--- src/rtl/fp_pkg.sv ---
// Shared floating-point constants, packed-float field positions and pipeline payloads.
package fp_pkg;

    localparam int unsigned MW       = 24;
    localparam int unsigned EW       = 8;
    localparam int unsigned LZW      = 5;
    localparam int unsigned FW       = 32;
    localparam int unsigned CW       = 16;
    localparam int unsigned XW       = 10;
    localparam int unsigned BIAS     = 127;
    localparam int unsigned SIGN_POS = 31;
    localparam int unsigned EXP_HI   = 30;
    localparam int unsigned EXP_LO   = 23;
    localparam int unsigned FRAC_HI  = 22;
    localparam int unsigned FRAC_LO  = 0;

    localparam logic [FW-1:0] QNAN = 32'h7FC0_0000;

    // Stage A payload: the incoming bundle plus its leading-zero count.
    typedef struct packed {
        logic [LZW-1:0] lz;
        logic [MW-1:0]  z;
        logic [EW-1:0]  ze;
        logic           zs;
        logic           e;
        logic           zero;
    } stage_a_t;

endpackage

--- src/rtl/lzc24.sv ---
// Combinational leading-zero counter; returns MW when the input is all zero.
module lzc24
    import fp_pkg::*;
(
    input  logic [MW-1:0]  z,
    output logic [LZW-1:0] lz_c
);

    logic found;

    always_comb begin
        lz_c  = LZW'(MW);
        found = 1'b0;
        for (int i = MW - 1; i >= 0; i--) begin
            if (!found && z[i]) begin
                lz_c  = LZW'(MW - 1 - i);
                found = 1'b1;
            end
        end
    end

endmodule

--- src/rtl/fp_pack_stage.sv ---
// Final FP multiplier stage: normalise mantissa, adjust exponent, pack IEEE-754 single.
// Two-stage valid/ready pipeline with sticky underflow / sign-error flags and a result counter.
module fp_pack_stage
    import fp_pkg::*;
(
    input  logic          CLK,
    input  logic          RST_N,
    input  logic          IN_VALID,
    output logic          IN_READY,
    input  logic [MW-1:0] Z,
    input  logic [EW-1:0] ZE,
    input  logic          ZS,
    input  logic          AS,
    input  logic          BS,
    input  logic          E,
    output logic          OUT_VALID,
    input  logic          OUT_READY,
    output logic [FW-1:0] F,
    output logic          UF,
    output logic          SE,
    input  logic          CLR,
    output logic [CW-1:0] CNT
);

    stage_a_t         a_q;
    logic             a_valid;
    logic             b_valid;
    logic [LZW-1:0]   lz_c;
    logic             a_ready_c;
    logic             b_ready_c;
    logic             in_fire_c;
    logic             a_fire_c;
    logic             out_fire_c;
    logic             se_set_c;
    logic             uf_set_c;
    logic [FW-1:0]    f_next_c;
    logic signed [XW-1:0] e_c;
    logic [MW-2:0]    z_norm_c;

    lzc24 u_lzc (
        .z    (Z),
        .lz_c (lz_c)
    );

    assign b_ready_c  = !b_valid || OUT_READY;
    assign a_ready_c  = !a_valid || b_ready_c;
    assign IN_READY   = a_ready_c;
    assign in_fire_c  = IN_VALID && a_ready_c;
    assign a_fire_c   = a_valid && b_ready_c;
    assign out_fire_c = b_valid && OUT_READY;
    assign se_set_c   = in_fire_c && (ZS != (AS ^ BS));
    assign OUT_VALID  = b_valid;

    // Stage B packing: exception, zero, infinity, underflow, then normal.
    always_comb begin
        f_next_c = '0;
        uf_set_c = 1'b0;
        e_c      = $signed(XW'(a_q.ze)) - $signed(XW'(a_q.lz));
        z_norm_c = (MW-1)'(a_q.z << a_q.lz);
        if (a_q.e) begin
            f_next_c           = QNAN;
            f_next_c[SIGN_POS] = a_q.zs;
        end else if (a_q.zero) begin
            f_next_c[SIGN_POS] = a_q.zs;
        end else if (a_q.ze == '1) begin
            f_next_c[SIGN_POS]      = a_q.zs;
            f_next_c[EXP_HI:EXP_LO] = '1;
        end else if (e_c <= $signed(XW'(0))) begin
            f_next_c[SIGN_POS] = a_q.zs;
            uf_set_c           = a_fire_c;
        end else begin
            f_next_c[SIGN_POS]        = a_q.zs;
            f_next_c[EXP_HI:EXP_LO]   = e_c[EW-1:0];
            f_next_c[FRAC_HI:FRAC_LO] = z_norm_c;
        end
    end

    // Stage A register.
    always_ff @(posedge CLK or negedge RST_N) begin
        if (!RST_N) begin
            a_valid <= 1'b0;
            a_q     <= '0;
        end else begin
            if (a_ready_c) a_valid <= IN_VALID;
            if (in_fire_c) begin
                a_q.lz   <= lz_c;
                a_q.z    <= Z;
                a_q.ze   <= ZE;
                a_q.zs   <= ZS;
                a_q.e    <= E;
                a_q.zero <= (Z == '0);
            end
        end
    end

    // Stage B register; F holds while the consumer stalls.
    always_ff @(posedge CLK or negedge RST_N) begin
        if (!RST_N) begin
            b_valid <= 1'b0;
            F       <= '0;
        end else begin
            if (b_ready_c) b_valid <= a_valid;
            if (a_fire_c)  F       <= f_next_c;
        end
    end

    // Sticky flags (set beats clear) and delivered-result counter (clear beats count).
    always_ff @(posedge CLK or negedge RST_N) begin
        if (!RST_N) begin
            UF  <= 1'b0;
            SE  <= 1'b0;
            CNT <= '0;
        end else begin
            if (uf_set_c)  UF <= 1'b1;
            else if (CLR)  UF <= 1'b0;
            if (se_set_c)  SE <= 1'b1;
            else if (CLR)  SE <= 1'b0;
            if (CLR)             CNT <= '0;
            else if (out_fire_c) CNT <= CNT + CW'(1);
        end
    end

endmodule

--- config.mk ---
export PLATFORM = ihp-sg13g2
export DESIGN_NAME = fp_pack_stage
export DESIGN_NICKNAME = d
export VERILOG_FILES = /design/src/rtl/fp_pkg.sv /design/src/rtl/lzc24.sv /design/src/rtl/fp_pack_stage.sv
export SDC_FILE = /design/constraint.sdc
export NUM_CORES = 1
export LEC_CHECK = 0
export ABC_AREA = 1
export BUFFER_PORTS_ARGS = -buffer_cell sg13g2_buf_2
export CORE_MARGIN = 35
export CORE_UTILIZATION = 53
export CTS_BUF_LIST = sg13g2_buf_8
export DETAILED_ROUTE_END_ITERATION = 8
export HOLD_SLACK_MARGIN = 0.15
export PLACE_DENSITY_LB_ADDON = 0.05
export SLEW_MARGIN = 10
export SYNTH_ARGS = -nofsm -noshare
export SYNTH_HDL_FRONTEND = slang
export SYNTH_SLANG_ARGS = --single-unit
--- constraint.sdc ---
create_clock -name CLK -period 1.35 [get_ports CLK]
set_input_delay 0.135 -clock CLK [delete_from_list [all_inputs] [get_ports CLK]]
set_output_delay 0.135 -clock CLK [all_outputs]
set_load 0.005 [all_outputs]
==> results of run 1 <==
-- state kept, by name, summed over array words and instances (netlist names) --
signal     flops
F             32
UF             1
OUT_VALID      1
a_valid        1
SE             1
CNT           16
a_q           39
-- synth_stat cells, drive strengths merged --
library cell	instances	area share, %
xnor2	6	0.88
nand2	167	13
a22oi	7	0.77
nor2	77	5.8
and3	2	0.26
inv	89	5.0
and2	3	0.27
xor2	3	0.44
a21oi	45	4.3
o21ai	81	7.4
mux2	5	0.92
nor4	6	0.77
buf	37	3.6
nor2b	11	1.0
nand2b	17	1.6
nor3	34	3.5
a21o	3	0.38
a221oi	2	0.29
nand3	41	3.8
nand4	12	1.3
dfrbpq	91	45
-- cell families after synthesis --
kind of cell	count (synthesis)	share of synthesized area, %
mux	5	0.9154
flops	91	44.98
xor+xnor	9	1.318
buf+inv	126	8.605
simple gates	370	31.03
compound gates	138	13.14
-- critical path, delay by kind of cell, from the launching register on --
family	cells	cell delay [ns]
simple gates	6	0.46
buf+inv	3	0.26
flops	1	0.25
compound gates	2	0.17
xor+xnor	1	0.10
-- metrics by stage --
step / cells / total power, mW / hold WS [ns] / instance area, µm² / utilization [%]
after CTS: 987 / 7.847 / 0.1628 / 12520 / 69.43
after detailed placement: 925 / 6.125 / 0.2836 / 11420 / 63.30
after global routing: 995 / 8.248 / 0.1850 / 12770 / 70.80
final: 995 / 7.873 / 0.1855 / 12770 / 70.80
after floorplan: 739 / 5.352 / 0.2320 / 9910 / -
after global placement: 925 / 6.088 / 0.2818 / 11420 / 63.30
-- layer usage --
| layer | up-vias | part of all wire (%) | GRT usage, % |
|---|---|---|---|
| Metal5 | - | 0.14 | 0 |
| Metal4 | 6 | 4.1 | 0.1026 |
| Metal3 | 174 | 45 | 11.81 |
| Metal2 | 2587 | 51 | 17.11 |
| Metal1 | 2988 | - | - |
-- cells in the final DEF, fill, tap and decap left out, types with 25 or more instances in the layout --
cell           count
nand2_1          150
buf_1            120
buf_2            106
dfrbpq_1          85
inv_1             84
o21ai_1           81
nor2_1            67
nand3_1           41
a21oi_1           40
dlygate4sd3_1     33
nor3_1            25
-- final cells by class --
type                            instances  share of cell area, %
Clock buffer                           17                  3.140
Timing Repair Buffer                  271                  20.92
Multi-Input combinational cell        522                  36.77
Sequential cell                        91                  35.00
Inverter                               89                  3.964
Clock inverter                          5                 0.2131
-- worst paths after layout --
path | from | cells after the start | end
max | a_q[35] | 12 | F[19]
min | Z[17] | 3 | a_q[28]
max reg2reg | a_q[35] | 12 | F[19]
min reg2reg | UF | 2 | UF
max in group asynchronous | RST_N | 4 | CNT[0]
min in group asynchronous | RST_N | 2 | a_q[16]
-- report_power, final --
part           switching, mW  total (mW)  internal [mW]
clock                  0.687        1.62          0.928
combinational           1.06        1.92          0.860
sequential             0.170        4.34           4.17
total                   1.92        7.87           5.96
-- what timing repair did --
| item | in CTS | in global routing |
|---|---|---|
| setup endpoints to repair | 23 | 41 |
| resized for setup | 18 | 33 |
| endpoints found under the hold margin | 39 | 0 |
| setup buffers | 7 | 10 |
| pin swaps | 6 | 15 |
| hold buffers | 33 | 0 |
==> impl_metrics.toml, run 1 <==
[timing]
setup_ws_ns = -0.02957
drv_fanout = 1
tightest_slew_ns = 0.2468
rsz0062_at_grt = "yes"
finalCritPeriodShare_pct = 102.2
fmax_ghz = 0.7249
final_max_slew_viol_count = 0
worst_clock_skew_ns = 0.008989
setup-violations-final = 22
min_period_ns = 1.380
maxSlewHeadroom_pct = 90.16
hold_violations = 0
fin_setup_tns_ns = -0.3169

[drt]
wl_per_cell_um = 23.49
metal4_length_um = 948
viasPerCell = 5.784
drt_iter0_drc = 282
drc_errors = 0
antenna_left = 0
route.metal3.wl_um = 10580
num_vias = 5755
drt_first_pass_iters = 4
metal2_length_um = 11810
totalWireLength_um = 23370

[power]
max-vdd-ir-drop_uv = 18140
powerDensity_nw_per_um2 = 616.5
p_leak_nw = 411.2

[critical_path]
crit_path_start_kind = "flip-flop"
worstPathRequired_ns = 1.46
cp-end-kind = "flip-flop"
path_max_fanout = 8
worstPathArrival_ns = 1.49
cpMaxStageDelayCell = "dfrbpq_2"
path_cells = "nand2_2 > a21oi_2 > buf_1 > xnor2_1 > nor4_2 > nand2_1 > nor2_2 > a21oi_2 > buf_8 > buf_8 > nand3_1 > nand2_1"
reg2reg_slack_ns = -0.03
slowest_delay_ns = 0.25
path_class = "reg -> reg"

[cells_and_area]
regArea_um2 = 4469
antenna_cells = 0
area_growth_pct = 28.85
final_nets = 1033
fill_cells = 895
multi_input_area_um2 = 4696
drive_above_1_share_pct = 20.00

[clock_tree]
path_clk_slew_ns = 0.03
tritoncts = "done"
clk_path_buf_depth = 2
clock-sinks = 91
cts_buffers = 17
cts-root-buf = "buf_8"
htreeDepth = 4
insertion_delay_ns = 0.23

[place]
pre_cts_slack_ns = -0.05824
gp_congestion = 0.5372
dp_hpwl_um = 18820
port_buffers = 92

[outcome]
status = "finished with violations"
violations = "fanout limit, setup timing"

[floorplanning]
die_h_um = 206.7
io_pins = 93
initial_core_util_pct = 54.95
rows = 35
die_w_um = 206.7
core_um2 = 18040
nWellTaps = 0
dieArea_um2 = 42740

[hold_path]
hp-class = "in -> reg"

[global_routing]
grt_max_degree = 17
grt_usage_pct = 7.120
grt_pass1_vias = 5707
grt_first_pass_wirelength_um = 35400
antenna_found_initial = 0
grt_overflow = 0

[synthesis]
synth_nets = 780
syn-cell-area_um2 = 9910
syn_avg_cell_area_um2 = 13.41
syn_inst = 739
yosys_warnings = 1
yosysSeqAreaShare_pct = 44.98
synth_cell_type_count = 32
synth-seq-cells = 91

[job]
cap_violations = 0
(Power assumes the default switching activity.)
==> inputs of run 2 (changes only) <==
--- a/config.mk
+++ b/config.mk
@@ -7,12 +7,14 @@
 export LEC_CHECK = 0
 export ABC_AREA = 1
 export BUFFER_PORTS_ARGS = -buffer_cell sg13g2_buf_2
+export CAP_MARGIN = 15
 export CORE_MARGIN = 35
-export CORE_UTILIZATION = 53
+export CORE_UTILIZATION = 63
 export CTS_BUF_LIST = sg13g2_buf_8
 export DETAILED_ROUTE_END_ITERATION = 8
 export HOLD_SLACK_MARGIN = 0.15
 export PLACE_DENSITY_LB_ADDON = 0.05
+export SKIP_LAST_GASP = 1
 export SLEW_MARGIN = 10
 export SYNTH_ARGS = -nofsm -noshare
 export SYNTH_HDL_FRONTEND = slang
==> constraint.sdc (replaced) <==
create_clock -name CLK -period 1.59 [get_ports CLK]
set_input_delay 0.159 -clock CLK [delete_from_list [all_inputs] [get_ports CLK]]
set_output_delay 0.159 -clock CLK [all_outputs]
set_load 0.005 [all_outputs]
==> run 2 against run 1 <==
First-iteration DRC count increased by 23%. Maximum frequency is 10% lower. Highest routed layer unchanged. The flow finishes with violations (fanout limit). Critical path type unchanged. Sequential cell count unchanged.
==> impl_metrics.toml, run 2 (synthesis results as in run 1) <==
[global_routing]
grt_usage_pct = 7.794
grt_pass1_vias = 5477
grt_max_degree = 17
grt_overflow = 0
grt_first_pass_wirelength_um = 35400
antenna_found_initial = 0

[floorplanning]
core_um2 = 15150
die_h_um = 195.4
initial_core_util_pct = 65.40
nWellTaps = 0
io_pins = 93
dieArea_um2 = 38190
rows = 32
die_w_um = 195.4

[critical_path]
path_cells = "nand2_2 > nor3_2 > nand4_1 > nor3_2 > nand4_1 > buf_4 > nor3_2 > nand4_1 > nand2_1 > nor2b_1"
crit_family = "simple AND/OR/NAND/NOR gates"
r2r_cells = 10
crit_path_start_kind = "flip-flop"
cpMaxStageDelayCell = "dfrbpq_1"
cp_num_buf_inv = 1
slowest_delay_ns = 0.22
path_class = "reg -> reg"
cp-end-kind = "flip-flop"
worstPathArrival_ns = 1.65
path_max_fanout = 4
path_depth = 10
worstPathRequired_ns = 1.71

[clock_tree]
clk_path_buf_depth = 2
path_clk_slew_ns = 0.03
cts-root-buf = "buf_8"
insertion_delay_ns = 0.23
htreeDepth = 4
clock-sinks = 91
cts_buffers = 17
tritoncts = "done"

[hold_path]
hold_depth = 3
hp-class = "in -> reg"

[place]
dp_hpwl_um = 18340
dp_cells = 867
port_buffers = 92
gp_congestion = 0.5160

[cells_and_area]
area_growth_pct = 21.04
final_nets = 966
final_util_pct = 79.15
antenna_cells = 0
final_cell_mix = "nand2_1 (153), buf_2 (96), dfrbpq_1 (91)"
reg_top3 = "a_q (39), F (32), CNT (16)"
final_common_cell = "nand2_1"
fin_cells = 928
regMostFlops = "a_q"
largest_reg_flops = 39
drive_above_1_share_pct = 16.92

[timing]
tightest_slew_ns = 0.2527
fin_setup_tns_ns = 0
drv_fanout = 1
hold_violations = 0
worst_clock_skew_ns = 0.003731
finalCritPeriodShare_pct = 96.63
final_max_slew_viol_count = 0
setup-violations-final = 0
rsz0062_at_grt = "yes"
min_period_ns = 1.536
maxSlewHeadroom_pct = 89.92
fmax_ghz = 0.6509

[drt]
totalWireLength_um = 22950
drc_errors = 0
antenna_left = 0
num_vias = 5581
metal2_length_um = 11950
wl_per_cell_um = 24.73
drt_iter0_drc = 347
viasPerCell = 6.014
drt_first_pass_iters = 4
metal4_length_um = 886
route.metal3.wl_um = 10090

[power]
max-vdd-ir-drop_uv = 9764
total_power_mw = 6.516
p_leak_nw = 277.1
powerDensity_nw_per_um2 = 543.3

[outcome]
violations = "fanout limit"
status = "finished with violations"

[job]
cap_violations = 0
## run 2: changes by cell type in the layout (fill, tap and decap cells not counted), moves of 6 or more
cell	previous run	this run
dfrbpq_2	6	0
dfrbpq_1	85	91
nor2_2	10	4
nor2_1	67	73
buf_2	106	96
buf_1	120	72
## run 2: repair_timing
action                     in CTS  in global routing
gates resized for setup         0                  4
hold endpoints to repair       35                  0
hold buffers                   30                  0
setup endpoints to repair       0                 15
setup buffers                   0                  9
## run 2: final timing paths
kind / start / end / slack, ns
hold reg to reg: SE / SE / 0.29
hold / removal: Z[6] / a_q[17] / 0.17
min in group asynchronous: RST_N / a_q[16] / 0.18
max in group asynchronous: RST_N / a_q[3] / 0.85
setup / recovery: CNT[0] / CNT[15] / 0.05
setup reg to reg: CNT[0] / CNT[15] / 0.05
## run 2: tightest hold or removal path: cells and delay by family
kind / cells / cell delay (ns)
simple gates: 1 / 0.08
buf+inv: 1 / 0.08
compound gates: 1 / 0.05
## run 2: cell type report
| class | instances | area (µm²) |
|---|---|---|
| Multi-Input combinational cell | 522 | 4605 |
| Clock buffer | 17 | 401.0 |
| Sequential cell | 91 | 4458 |
| Inverter | 89 | 497.1 |
| Clock inverter | 5 | 27.22 |
| Fill cell | 664 | 3159 |
| Timing Repair Buffer | 204 | 2007 |
## run 2: stage by stage
stage | cell area [µm²] | hold WS [ns] | setup WS (ns)
after global routing | 12000 | 0.1620 | -0.04717
after global placement | 10980 | 0.2805 | 0.1026
after CTS | 11900 | 0.1554 | 0.06539
final | 12000 | 0.1723 | 0.05356
after floorplan | 9910 | 0.2560 | 0.2970
after detailed placement | 10980 | 0.2823 | 0.07685
## run 2: routing by layer
layer	vias up	GRT usage (%)	share of wire, %
Metal1	2848	-	-
Metal4	4	0.1456	3.9
Metal5	-	0	0.091
Metal3	179	12.46	44
Metal2	2550	19.29	52
## run 2: report_power, final
part           internal (mW)  switching (mW)
logic                  0.613           0.863
clock network          0.788           0.583
registers               3.53           0.136
==> inputs of run 3 (changes only) <==
==> constraint.sdc (replaced) <==
create_clock -name CLK -period 1.8 [get_ports CLK]
set_input_delay 0.18 -clock CLK [delete_from_list [all_inputs] [get_ports CLK]]
set_output_delay 0.18 -clock CLK [all_outputs]
set_load 0.005 [all_outputs]
==> run 3 against run 2 <==
The run still ends with fanout limit unresolved. First-iteration DRC count decreased by 20%. Sequential share of layout area increased by 1.4 points. Wire length decreased by 5.1%. Clock-buffer cell count unchanged. Largest power group unchanged.
==> impl_metrics.toml, run 3 (synthesis results as in run 1) <==
[floorplanning]
die_w_um = 195.4
dieArea_um2 = 38190
die_h_um = 195.4
rows = 32
initial_core_util_pct = 65.40
core_um2 = 15150
nWellTaps = 0
io_pins = 93

[cells_and_area]
largest_reg_flops = 39
regArea_um2 = 4458
fin_area_um2 = 11560
antenna_cells = 0
fill_cells = 698
area_growth_pct = 16.66
reg_top3 = "a_q (39), F (32), CNT (16)"
final_cell_mix = "nand2_1 (153), buf_2 (97), dfrbpq_1 (91)"
final_common_cell = "nand2_1"
final_nets = 934
regMostFlops = "a_q"
drive_above_1_share_pct = 16.74
multi_input_area_um2 = 4600

[global_routing]
grt_usage_pct = 7.446
grt_max_degree = 17
grt_first_pass_wirelength_um = 34250
grt_pass1_vias = 5378
grt_overflow = 0
antenna_found_initial = 0

[drt]
drt_iter0_drc = 279
wl_per_cell_um = 24.30
drc_errors = 0
num_vias = 5411
route.metal3.wl_um = 9911
metal2_length_um = 11060
totalWireLength_um = 21770
antenna_left = 0
metal4_length_um = 801
drt_first_pass_iters = 4
viasPerCell = 6.039

[critical_path]
reg2reg_slack_ns = 0.16
cp-end-kind = "flip-flop"
worstPathArrival_ns = 1.76
crit_path_start_kind = "input pin"
path_max_fanout = 5
worstPathRequired_ns = 1.90
path_class = "in -> reg"

[timing]
fmax_ghz = 0.6008
whs_ns = 0.1584
hold_violations = 0
worst_clock_skew_ns = 0.006307
final_max_slew_viol_count = 0
maxSlewHeadroom_pct = 87.60
finalCritPeriodShare_pct = 92.46
setup_ws_ns = 0.1357
fin_setup_tns_ns = 0
tightest_slew_ns = 0.3110
drv_fanout = 1
setup-violations-final = 0
rsz0062_at_grt = "no"
min_period_ns = 1.664

[job]
cap_violations = 0

[place]
dp_hpwl_um = 17990
place_area_um2 = 10850
port_buffers = 92
pre_cts_slack_ns = 0.1691
gp_congestion = 0.5120

[outcome]
violations = "fanout limit"
status = "finished with violations"

[clock_tree]
cts_setup_buffers = 0
htreeDepth = 4
insertion_delay_ns = 0.23
path_clk_slew_ns = 0.03
clock-sinks = 91
cts-root-buf = "buf_8"
tritoncts = "done"
cts_buffers = 17
clk_path_buf_depth = 2

[power]
max-vdd-ir-drop_uv = 6858
powerDensity_nw_per_um2 = 492.3
total_power_mw = 5.691
p_leak_nw = 292.5

[hold_path]
hp-class = "in -> reg"
-- run 3: cell types whose count changed in the layout (fill, tap and decap cells not counted), sizes merged --
cell         before  now
dlygate4sd3      30   17
buf             191  172
-- run 3: per-stage QoR --
step / std cells / util (%)
floorplan: 739 / -
global placement: 857 / 71.62
detailed placement: 857 / 71.62
CTS: 895 / 76.17
global route: 896 / 76.29
finish: 896 / 76.29
-- run 3: where the power goes --
part | internal (mW) | switching, mW | total [mW]
Clock | 0.696 | 0.500 | 1.20
Sequential | 3.12 | 0.131 | 3.25
Combinational | 0.509 | 0.734 | 1.24
Total | 4.33 | 1.36 | 5.69
-- run 3: what timing repair did --
action / in CTS / in global routing
hold buffers: 16 / 1
gates resized for setup: 0 / 1
hold endpoints to repair: 16 / 1
endpoints found under the setup margin: 0 / 1
-- run 3: final cells by class --
cell class                 instances  area share (%)
clock buffer                      17           3.468
clock inverter                     5          0.2354
inverter                          89           4.300
multi-input combinational        522           39.78
sequential                        91           38.56
timing repair buffer             172           13.65
-- run 3: final timing paths --
path / endpoint / from / cells past startpoint
max reg2reg: F[8] / a_q[35] / 12
max in group asynchronous: CNT[10] / RST_N / 3
min in group asynchronous: a_q[19] / RST_N / 1
min: a_q[1] / E / 3
max: a_q[0] / Z[21] / 10
min reg2reg: F[31] / F[31] / 2
-- run 3: routing by layer --
metal / share of wire, % / track usage [%]
Metal2: 51 / 18.37
Metal3: 46 / 12.05
Metal4: 3.7 / 0.01120
Metal5: 0 / 0
-- run 3: critical path: stages --
cell and delay [ns]:
dlygate4sd3_1 0.36, buf_2 0.08, inv_2 0.04, nand4_1 0.23
nor3_2 0.22, nand2_2 0.12, nor4_2 0.13, and2_1 0.17
nand4_1 0.17, o21ai_1 0.07
